[config.mk]
export PLATFORM = asap7
export DESIGN_NAME = input_conditioner
export DESIGN_NICKNAME = d
export VERILOG_FILES = /design/src/rtl/input_conditioner.sv
export SDC_FILE = /design/constraint.sdc
export NUM_CORES = 1
export LEC_CHECK = 0
export BUFFER_PORTS_ARGS = -buffer_cell BUFx2_ASAP7_75t_R
export CAP_MARGIN = 20
export CORE_UTILIZATION = 35
export CORNER = BC
export DETAILED_ROUTE_END_ITERATION = 7
export MAX_ROUTING_LAYER = M5
export PLACE_DENSITY = 0.5
export SLEW_MARGIN = 10
export SYNTH_ARGS = -nofsm -noshare
export SYNTH_HDL_FRONTEND = slang
export SYNTH_SLANG_ARGS = --single-unit
[constraint.sdc]
# times in ps, capacitances in fF
create_clock -name clk -period 516 [get_ports clk]
set_input_delay 77.4 -clock clk [delete_from_list [all_inputs] [get_ports clk]]
set_output_delay 77.4 -clock clk [all_outputs]
set_load 5 [all_outputs]
[src/rtl/input_conditioner.sv]
// Multi-channel button/switch conditioner: 2-flop synchroniser, per-channel debounce,
// registered edge pulses, toggle state and a shared rise-event counter.
module input_conditioner #(
  parameter int NCH       = 5,
  parameter int DB_CYCLES = 1000000,
  parameter int CNTW      = 16
) (
  input  logic            clk,
  input  logic            rst,
  input  logic [NCH-1:0]  raw_in,
  input  logic [NCH-1:0]  tog_clr,
  input  logic            evt_clr,
  output logic [NCH-1:0]  stable,
  output logic [NCH-1:0]  rise,
  output logic [NCH-1:0]  fall,
  output logic [NCH-1:0]  toggle,
  output logic            any_evt,
  output logic [CNTW-1:0] evt_cnt
);

  localparam int CW = (DB_CYCLES < 1) ? 1 : $clog2(DB_CYCLES + 1);
  localparam logic [CW-1:0] LAST = CW'(DB_CYCLES - 1);
  localparam logic [CW-1:0] ONE  = CW'(1);

  logic [NCH-1:0]  s1_q, s2_q;
  logic [NCH-1:0]  stable_q, stable_d;
  logic [NCH-1:0]  rise_q, rise_d;
  logic [NCH-1:0]  fall_q, fall_d;
  logic [NCH-1:0]  toggle_q, toggle_d;
  logic            any_evt_q, any_evt_d;
  logic [CNTW-1:0] evt_cnt_q, evt_cnt_d;
  logic [CNTW-1:0] pop;
  logic [CW-1:0]   cnt_q [NCH];
  logic [CW-1:0]   cnt_d [NCH];

  // Pulses, toggle and counter all derive from the next stable value so they
  // become visible on the same edge as the new stable level.
  always_comb begin
    stable_d = stable_q;
    for (int i = 0; i < NCH; i++) begin
      cnt_d[i] = '0;
      if (s2_q[i] != stable_q[i]) begin
        if (cnt_q[i] == LAST) stable_d[i] = s2_q[i];
        else                  cnt_d[i]    = cnt_q[i] + ONE;
      end
    end
    rise_d    = stable_d & ~stable_q;
    fall_d    = ~stable_d & stable_q;
    toggle_d  = (toggle_q ^ rise_d) & ~tog_clr;
    any_evt_d = |(rise_d | fall_d);
    pop = '0;
    for (int i = 0; i < NCH; i++) pop = pop + CNTW'(rise_d[i]);
    evt_cnt_d = evt_clr ? '0 : evt_cnt_q + pop;
  end

  always_ff @(posedge clk or posedge rst) begin
    if (rst) begin
      s1_q      <= '0;
      s2_q      <= '0;
      stable_q  <= '0;
      rise_q    <= '0;
      fall_q    <= '0;
      toggle_q  <= '0;
      any_evt_q <= 1'b0;
      evt_cnt_q <= '0;
      for (int i = 0; i < NCH; i++) cnt_q[i] <= '0;
    end else begin
      s1_q      <= raw_in;
      s2_q      <= s1_q;
      stable_q  <= stable_d;
      rise_q    <= rise_d;
      fall_q    <= fall_d;
      toggle_q  <= toggle_d;
      any_evt_q <= any_evt_d;
      evt_cnt_q <= evt_cnt_d;
      for (int i = 0; i < NCH; i++) cnt_q[i] <= cnt_d[i];
    end
  end

  assign stable  = stable_q;
  assign rise    = rise_q;
  assign fall    = fall_q;
  assign toggle  = toggle_q;
  assign any_evt = any_evt_q;
  assign evt_cnt = evt_cnt_q;

endmodule

==> flow_summary.ini, run 1 <==
[detailed_routing]
dr_wl_m4_um = 85
first_iter_violations = 180
firstDrtPassIters = 4
drc = 0
postRouteAntennaNets = 0
post_drt_wl_per_cell_um = 1.71
via_per_inst = 6.34
m3_length_um = 854
vias = 6373
wl_um = 1720
m2_length_um = 736

[yosys]
synth_top_area_cell = DFFASRHQNx1
synthArstFlopShare_pct = 100
syn_area_um2 = 103
ys_warn_count = 1
avgSynthCellArea_um2 = 0.155
synth_most_common_cell = DFFASRHQNx1
synth_cell_types = 32
synth.area.top_cells = DFFASRHQNx1 (54%), AND3x1 (8.3%), NAND2x1 (6.1%)
seq_area_frac_synth_pct = 54.2
synth-main-ff-cell = DFFASRHQNx1
synth_commonest_cells = DFFASRHQNx1 (147), AND3x1 (98), NAND2x1 (72)
synth_cells = 663
ys_ff_latch = 147
synth_top_cell_area_share_pct = 54.2

[sta]
fmax_mhz = 2410
max_slew_margin_pct = 62.9
fin_crit_sh_pct = 80.5
finalSetupTns_ps = 0
finalHoldViolCount = 0
worst_hold_slack_ps = 12.0
tightest_slew_ps = 119
finClkSkew_ps = 4.17
fin_crit_ps = 415
slew_violations = 0
rsz0062_at_grt = no
setup-violations-final = 0

[flow_run]
maxCapViolCount = 0

[global_routing]
grt_pass1_vias = 6143
grt_pass1_wl_um = 2890
gr-total-overflow = 0
grt_max_degree = 55
grt_use_total_pct = 7.82

[setup_path]
crit_type = flop to flop
rr_endpoint = evt_cnt[10]
r2r_setup_slack_ps = 101
rr_startpoint = cnt_q[80]
cp.arrival_ps = 463
required_ps = 564
start_kind = flop
cp_max_fo = 9
ff2ff_path_depth = 15
endpoint_kind = flop

[cts]
cts-htree-levels = 4
cts_tree = built
ctsLongestPathBuffers = 2
worstSkewPairLatency_ps = 63
cts_resized = 0
cts_setup_buffers = 0
numCtsBuffers = 17
clk_pin_slew_ps = 13
holdBufCountCts = 0
clock-sinks = 147
cts_root_buf = BUFx4

[placed_design]
place_area_um2 = 116
dpl.cell_count = 973
dp_hpwl_um = 1230
portBuffers = 49
gp_congestion = 0.592

[floorplan]
dieArea_um2 = 367
ios = 50
start_util_pct = 35.3
die_x_um = 19.1
dieHeight_um = 19.1
fp.coreArea_um2 = 291
rows = 63

[final_layout]
final-instance-count-excl-fill = 1005
diodes = 0
fin_nets = 880
multiInputGateArea_um2 = 43.0
drive_gt1_share_pct = 22.9
final_core_util_pct = 41.6
nFillCells = 1390
ff_latch_area_um2 = 55.7
fin_area_um2 = 121
syn_to_final_growth_pct = 17.6

[worst_hold_path]
hp-start = raw_in[3]
holdPathEnd = s1_q[3]
hold_path_class = primary input to flop
holdPathStages = 1

[pwr]
vdd_drop_max_uv = 2290
power.leakage_nw = 55.1
power_per_cell_area_mw_per_mm2 = 5910

[run_status]
status = complete, no violations
layout by cell type (no fill, tap or decap), types with 3 or more instances in the layout:
cell type | netlist | routed
AO21x1 | 4 | 4
INVx3 | 0 | 4
BUFx10 | 0 | 16
AOI21x1 | 9 | 9
OAI21x1 | 19 | 19
AND4x1 | 12 | 12
NAND2x1 | 72 | 72
OA21x2 | 9 | 9
TIEHIx1 | 1 | 147
AND3x1 | 98 | 98
XNOR2x2 | 13 | 13
INVx4 | 0 | 5
XOR2x2 | 22 | 22
OR5x1 | 6 | 6
AND2x2 | 31 | 31
NOR2x1 | 24 | 24
XNOR2x1 | 3 | 3
OR4x1 | 15 | 15
INVx1 | 68 | 67
OR3x1 | 49 | 49
OR2x2 | 33 | 33
BUFx2 | 11 | 50
DFFASRHQNx1 | 147 | 147
worst max-delay path, stage by stage, from the launching register on:
cell and delay [ps]:
DFFASRHQNx1 57, OR4x1 39, NOR2x1 10, AND4x1 31, NAND2x1 15, INVx2 13
XNOR2x2 28, XNOR2x1 23, XNOR2x2 25, AND2x2 16, FAx1 20, OR3x1 24
OA211x2 37, OR4x1 33, XNOR2x1 11, AND2x4 15
registers in the layout, indices dropped and copies added, names as in the netlist:
register	cells
stable	5
rise	5
cnt_q	100
evt_cnt	16
s2_q	5
fall	5
toggle	5
any_evt	1
s1_q	5
how the worst max path moves through the flow:
stage / start / endpoint / slack (ps)
4_1_cts: cnt_q[80] / evt_cnt[10] / 102
2_1_floorplan: cnt_q[80] / evt_cnt[10] / 120
6_report: cnt_q[80] / evt_cnt[10] / 101
3_5_place_dp: cnt_q[80] / evt_cnt[10] / 105
3_3_place_gp: cnt_q[40] / evt_cnt[10] / 112
5_1_grt: cnt_q[40] / evt_cnt[10] / 89
cell type report:
| class | count | area share (%) |
|---|---|---|
| tie cells | 147 | 5.31 |
| multi-input cells | 433 | 35.5 |
| clock inverters | 10 | 0.711 |
| clock buffers | 22 | 3.52 |
| flip-flops and latches | 147 | 46.0 |
| inverters | 69 | 2.53 |
| well taps | 126 | 3.04 |
| repair buffers | 51 | 3.34 |
through the flow:
stage	total power, mW	worst slack (ps)
after floorplan	0.296	120
after global routing	0.740	89.3
after global placement	0.302	112
final	0.716	101
after CTS	0.722	102
after detailed placement	0.303	105
per-layer routing:
layer	vias up	share of wire (%)	GRT usage, %
M1	2455	-	-
M2	3673	43	14.1
M3	204	50	11.8
M4	41	4.9	1.81
M5	0	2.5	1.80
M6	0	0	-
M7	-	0	-
cells by family after synthesis:
kind of cell	count (synthesis)	share of synthesized area, %
fa+ha+maj	3	0.453
compound gates	46	5.13
simple gates	346	30.2
xor+xnor	38	5.96
buf+inv	82	4.01
other cells	1	0.0425
flops	147	54.2
where the power goes:
| group | total, mW | switching, mW | internal (mW) |
|---|---|---|---|
| Combinational | 0.0404 | 0.0282 | 0.0121 |
| Clock | 0.418 | 0.179 | 0.240 |
| Sequential | 0.257 | 0.00654 | 0.251 |
| Total | 0.716 | 0.213 | 0.503 |
Note: power is estimated with default switching activity, not from simulation.
==> run 2: changes to the inputs <==
--- a/config.mk
+++ b/config.mk
@@ -11,7 +11,7 @@
 export CORNER = BC
 export DETAILED_ROUTE_END_ITERATION = 7
 export MAX_ROUTING_LAYER = M5
-export PLACE_DENSITY = 0.5
+export PLACE_DENSITY = 0.52
 export SLEW_MARGIN = 10
 export SYNTH_ARGS = -nofsm -noshare
 export SYNTH_HDL_FRONTEND = slang
==> constraint.sdc (replaced) <==
# times in ps, capacitances in fF
create_clock -name clk -period 380 [get_ports clk]
set_input_delay 57 -clock clk [delete_from_list [all_inputs] [get_ports clk]]
set_output_delay 57 -clock clk [all_outputs]
set_load 5 [all_outputs]
==> run 2 against run 1 <==
  * Utilization rose by 1.8 points
  * Clock skew increased by 0.29 ps
  * Sequential share of layout area decreased by 1.9 points
  * Total power increased by 36%
  * Final area up 4.3%
  * Combinational power is 62% higher
  * Non-clock buffer count is 63 higher
  * Flip-flop and latch count unchanged
  * Critical path depth shrank 2
  * Clock-buffer cell count increased by 2
  * Maximum frequency grew 11%
  * Via count increased by 2.2%
  * Critical endpoint unchanged
  * Highest routed layer unchanged
==> flow_summary.ini, run 2 (synthesis results as in run 1) <==
[cts]
clock-sinks = 147
cts-htree-levels = 4
cts_tree = built
ctsLongestPathBuffers = 2
cts_root_buf = BUFx4
worstSkewPairLatency_ps = 62
numCtsBuffers = 17
clk_pin_slew_ps = 13

[sta]
max_slew_margin_pct = 58.1
finalSetupTns_ps = 0
rsz0062_at_grt = yes
finClkSkew_ps = 4.46
fin_crit_ps = 373
fmax_mhz = 2680
setup-violations-final = 0
fin_crit_sh_pct = 98.2
slew_violations = 0
worst_hold_slack_ps = 3.44
finalHoldViolCount = 0
tightest_slew_ps = 134

[detailed_routing]
wl_um = 1740
via_per_inst = 6.10
firstDrtPassIters = 4
first_iter_violations = 115
dr_wl_m4_um = 102
postRouteAntennaNets = 0
m2_length_um = 774
m3_length_um = 839
vias = 6513
drc = 0
post_drt_wl_per_cell_um = 1.63

[setup_path]
ff2ff_path_depth = 13
critPathMaxStageDelay_ps = 43
path_depth = 13
cp_slowest_cell = DFFASRHQNx1
cp.arrival_ps = 421
rr_endpoint = evt_cnt[10]
start_kind = flop
cp_max_fo = 6
path_delay_family = simple AND/OR/NAND/NOR gates
required_ps = 427
r2r_setup_slack_ps = 7
critPathBufInv = 1
rr_startpoint = cnt_q[44]
critical_path.most_common_cell = OR3x1
endpoint_kind = flop
crit_type = flop to flop
path_cells = OR5x1, OR2x2, OR3x1, OR4x2, BUFx3, MAJx2, XNOR2x2, FAx1, OR3x1, OA211x2, OR4x1, XNOR2x1, AND2x4

[final_layout]
diodes = 0
top_register = cnt_q
fin_nets = 943
syn_to_final_growth_pct = 22.7
final_core_util_pct = 43.4
largest_register_ffs = 100
drive_gt1_share_pct = 28.1
layout_common_cells = DFFASRHQNx1 (147), TIEHIx1 (147), AND3x1 (98), NAND2x1 (72), INVx1 (67)

[floorplan]
dieHeight_um = 19.1
start_util_pct = 35.3
die_x_um = 19.1
dieArea_um2 = 367
ios = 50
fp.coreArea_um2 = 291
rows = 63

[pwr]
vdd_drop_max_uv = 2970
power_per_cell_area_mw_per_mm2 = 7720
power.leakage_nw = 62.7

[run_status]
status = complete, no violations

[global_routing]
grt_pass1_vias = 6108
gr-total-overflow = 0
grt_pass1_wl_um = 2880
grt_max_degree = 57
grt_use_total_pct = 7.90

[placed_design]
dp_hpwl_um = 1260
portBuffers = 49
gp_congestion = 0.583

[worst_hold_path]
holdPathEnd = toggle[4]
holdPathStages = 2
hp-start = tog_clr[4]
hold_path_class = primary input to flop

[flow_run]
maxCapViolCount = 0
==> run 2: stage by stage <==
stage	setup WS (ps)	instances	cell area (um2)	total power, mW
floorplan	-14.5	809	109	0.403
global placement	6.01	1019	120	0.417
detailed placement	3.01	1019	120	0.417
CTS	0.0284	1059	126	0.986
global route	-4.50	1067	126	1.01
finish	6.82	1067	126	0.975
==> run 2: cell type report <==
class | count | area (um2)
fill | 1533 | 165
sequential | 147 | 55.7
multi-input combinational | 433 | 43.1
timing repair buffer | 114 | 9.24
tie | 147 | 6.43
clock buffer | 24 | 4.51
tap | 126 | 3.67
inverter | 69 | 3.06
clock inverter | 7 | 0.554
==> run 2: layer usage <==
metal / GRT usage, % / vias to the layer above / share of wire (%)
M7: - / - / 0
M6: - / 0 / 0
M5: 1.37 / 0 / 1.5
M4: 1.84 / 28 / 5.8
M3: 11.8 / 212 / 48
M2: 14.7 / 3695 / 44
M1: - / 2578 / -
==> run 2: power by group <==
group          total (mW)  internal, mW  switching, mW  leakage, nW
clock               0.564         0.335          0.230         4.60
sequential          0.345         0.340        0.00493         14.9
combinational      0.0653        0.0219         0.0433         43.2
==> run 2: worst max-delay path by stage <==
stage	startpoint	endpoint	slack, ps
global placement	cnt_q[44]	evt_cnt[10]	6
detailed placement	cnt_q[44]	evt_cnt[10]	3
global route	cnt_q[44]	evt_cnt[10]	-5
finish	cnt_q[44]	evt_cnt[10]	7
floorplan	cnt_q[80]	evt_cnt[10]	-14
CTS	cnt_q[40]	evt_cnt[10]	0.03
==> run 2: what timing repair did <==
| action | 4_1_cts | 5_1_grt |
|---|---|---|
| endpoints found under the setup margin | 1 | 4 |
| pin swaps | 1 | 10 |
| hold endpoints to repair | 9 | 0 |
| resized for setup | 0 | 1 |
| setup buffers | 0 | 8 |
| hold buffers | 9 | 0 |
==> run 3: changes to the inputs <==
--- a/config.mk
+++ b/config.mk
@@ -11,7 +11,7 @@
 export CORNER = BC
 export DETAILED_ROUTE_END_ITERATION = 7
 export MAX_ROUTING_LAYER = M5
-export PLACE_DENSITY = 0.52
+export PLACE_DENSITY = 0.5
 export SLEW_MARGIN = 10
 export SYNTH_ARGS = -nofsm -noshare
 export SYNTH_HDL_FRONTEND = slang
==> constraint.sdc (replaced) <==
# times in ps, capacitances in fF
create_clock -name clk -period 375 [get_ports clk]
set_input_delay 56.25 -clock clk [delete_from_list [all_inputs] [get_ports clk]]
set_output_delay 56.25 -clock clk [all_outputs]
set_load 5 [all_outputs]
==> run 3 against run 2 <==
  * Clock-buffer cell count fell by 4
  * Clock power decreased by 3%
  * First-iteration DRC count increased by 57%
  * Sequential share of layout area up 0.40 points
  * Largest cell class unchanged
==> flow_summary.ini, run 3 (synthesis results as in run 1) <==
[detailed_routing]
postRouteAntennaNets = 0
drc = 0
m3_length_um = 948
m2_length_um = 752
first_iter_violations = 181
post_drt_wl_per_cell_um = 1.72
vias = 6540
wl_um = 1820
firstDrtPassIters = 4
dr_wl_m4_um = 77
via_per_inst = 6.18

[pwr]
finalPower_uw = 965
power_per_cell_area_mw_per_mm2 = 7710
power.leakage_nw = 61.0
vdd_drop_max_uv = 2690

[setup_path]
start_kind = flop
endpoint_kind = flop
required_ps = 423
cp_max_fo = 5
cp.arrival_ps = 417
critPathMaxStageDelay_ps = 43
crit_type = flop to flop
path_cells = OR5x1, OR2x2, OR3x1, OR4x2, XNOR2x1, XNOR2x2, AND2x4, FAx1, OR3x1, OA211x2, OR4x1, XNOR2x1, AND2x4
cp_slowest_cell = DFFASRHQNx1

[floorplan]
fp.coreArea_um2 = 291
dieHeight_um = 19.1
die_x_um = 19.1
rows = 63
start_util_pct = 35.3
dieArea_um2 = 367
ios = 50

[sta]
slew_violations = 0
max_slew_margin_pct = 48.2
fin_crit_sh_pct = 98.5
finClkSkew_ps = 4.78
setup-violations-final = 0
rsz0062_at_grt = yes
finalHoldViolCount = 0
fin_crit_ps = 369
tightest_slew_ps = 166
worst_hold_slack_ps = 2.99
fmax_mhz = 2710

[cts]
clk_pin_slew_ps = 13
cts_root_buf = BUFx4
worstSkewPairLatency_ps = 64
cts_resized = 0
cts-htree-levels = 4
cts_tree = built
clock-sinks = 147
ctsLongestPathBuffers = 2
numCtsBuffers = 17

[final_layout]
syn_to_final_growth_pct = 21.6
largest_register_ffs = 100
drive_gt1_share_pct = 27.3
nFillCells = 1455
diodes = 0
fin_nets = 934
top_register = cnt_q
layout_common_cells = DFFASRHQNx1 (147), TIEHIx1 (147), AND3x1 (98), NAND2x1 (72), INVx1 (67)

[run_status]
status = complete, no violations

[global_routing]
grt_pass1_vias = 6397
grt_pass1_wl_um = 3030
gr-total-overflow = 0
grt_use_total_pct = 8.23
grt_max_degree = 65

[placed_design]
gp_congestion = 0.587
portBuffers = 49
dp_hpwl_um = 1330

[flow_run]
maxCapViolCount = 0

[worst_hold_path]
hold_path_class = primary input to flop
run 3: worst max-delay path, delay by kind of cell, from the launching register on:
| family | cells | cell delay, ps |
|---|---|---|
| XOR/XNOR | 3 | 55 |
| AO/OA/AOI/OAI | 1 | 31 |
| adder cells (fa/ha/maj) | 1 | 15 |
| AND/OR/NAND/NOR | 8 | 208 |
| flip-flops | 1 | 43 |
run 3: path summary, 6_finish.rpt:
| check | endpoint | cells past startpoint | from | slack, ps |
|---|---|---|---|---|
| worst max-delay path | evt_cnt[10] | 13 | cnt_q[44] | 6 |
| worst min register to register | s2_q[4] | 1 | s1_q[4] | 29 |
| worst min-delay path | s1_q[1] | 2 | raw_in[1] | 3 |
| min in group asynchronous | rise[4] | 2 | rst | 18 |
| max in group asynchronous | cnt_q[67] | 3 | rst | 264 |
| worst max register to register | evt_cnt[10] | 13 | cnt_q[44] | 6 |
run 3: stage by stage:
| stage | instance area, um2 | worst slack [ps] | util (%) | instances | TNS, ps |
|---|---|---|---|---|---|
| floorplan | 109 | -19.5 | - | 809 | -38.8 |
| global placement | 119 | 5.34 | 41.0 | 1015 | 0 |
| detailed placement | 119 | 2.51 | 41.0 | 1015 | 0 |
| CTS | 125 | 0.560 | 42.9 | 1055 | 0 |
| global route | 125 | -4.61 | 43.0 | 1058 | -4.61 |
| finish | 125 | 5.67 | 43.0 | 1058 | 0 |
run 3: where the power goes:
part	internal, mW	total, mW	switching, mW
Sequential	0.345	0.351	0.00581
Combinational	0.0217	0.0653	0.0436
Clock	0.302	0.549	0.246
Total	0.669	0.965	0.296
run 3: area by class of cell:
class	count	area [um2]	area share [%]
clock buffers	20	3.85	3.08
clock inverters	11	0.933	0.746
inverters	69	3.06	2.45
multi-input cells	433	43.1	34.4
flip-flops and latches	147	55.7	44.5
well taps	126	3.67	2.94
tie cells	147	6.43	5.14
repair buffers	105	8.40	6.71
run 3: metal layers:
metal	vias up	track usage, %	share of wire (%)
M4	41	1.90	4.2
M7	-	-	0
M5	0	1.70	2.1
M1	2561	-	-
M2	3764	14.0	41
M3	174	13.2	52
M6	0	-	0
run 3: repair_timing:
item                                    CTS  global route
pin swaps                                 3             4
setup buffers                             0             3
hold buffers                              9             0
endpoints found under the setup margin    1             3
hold endpoints to repair                  9             0
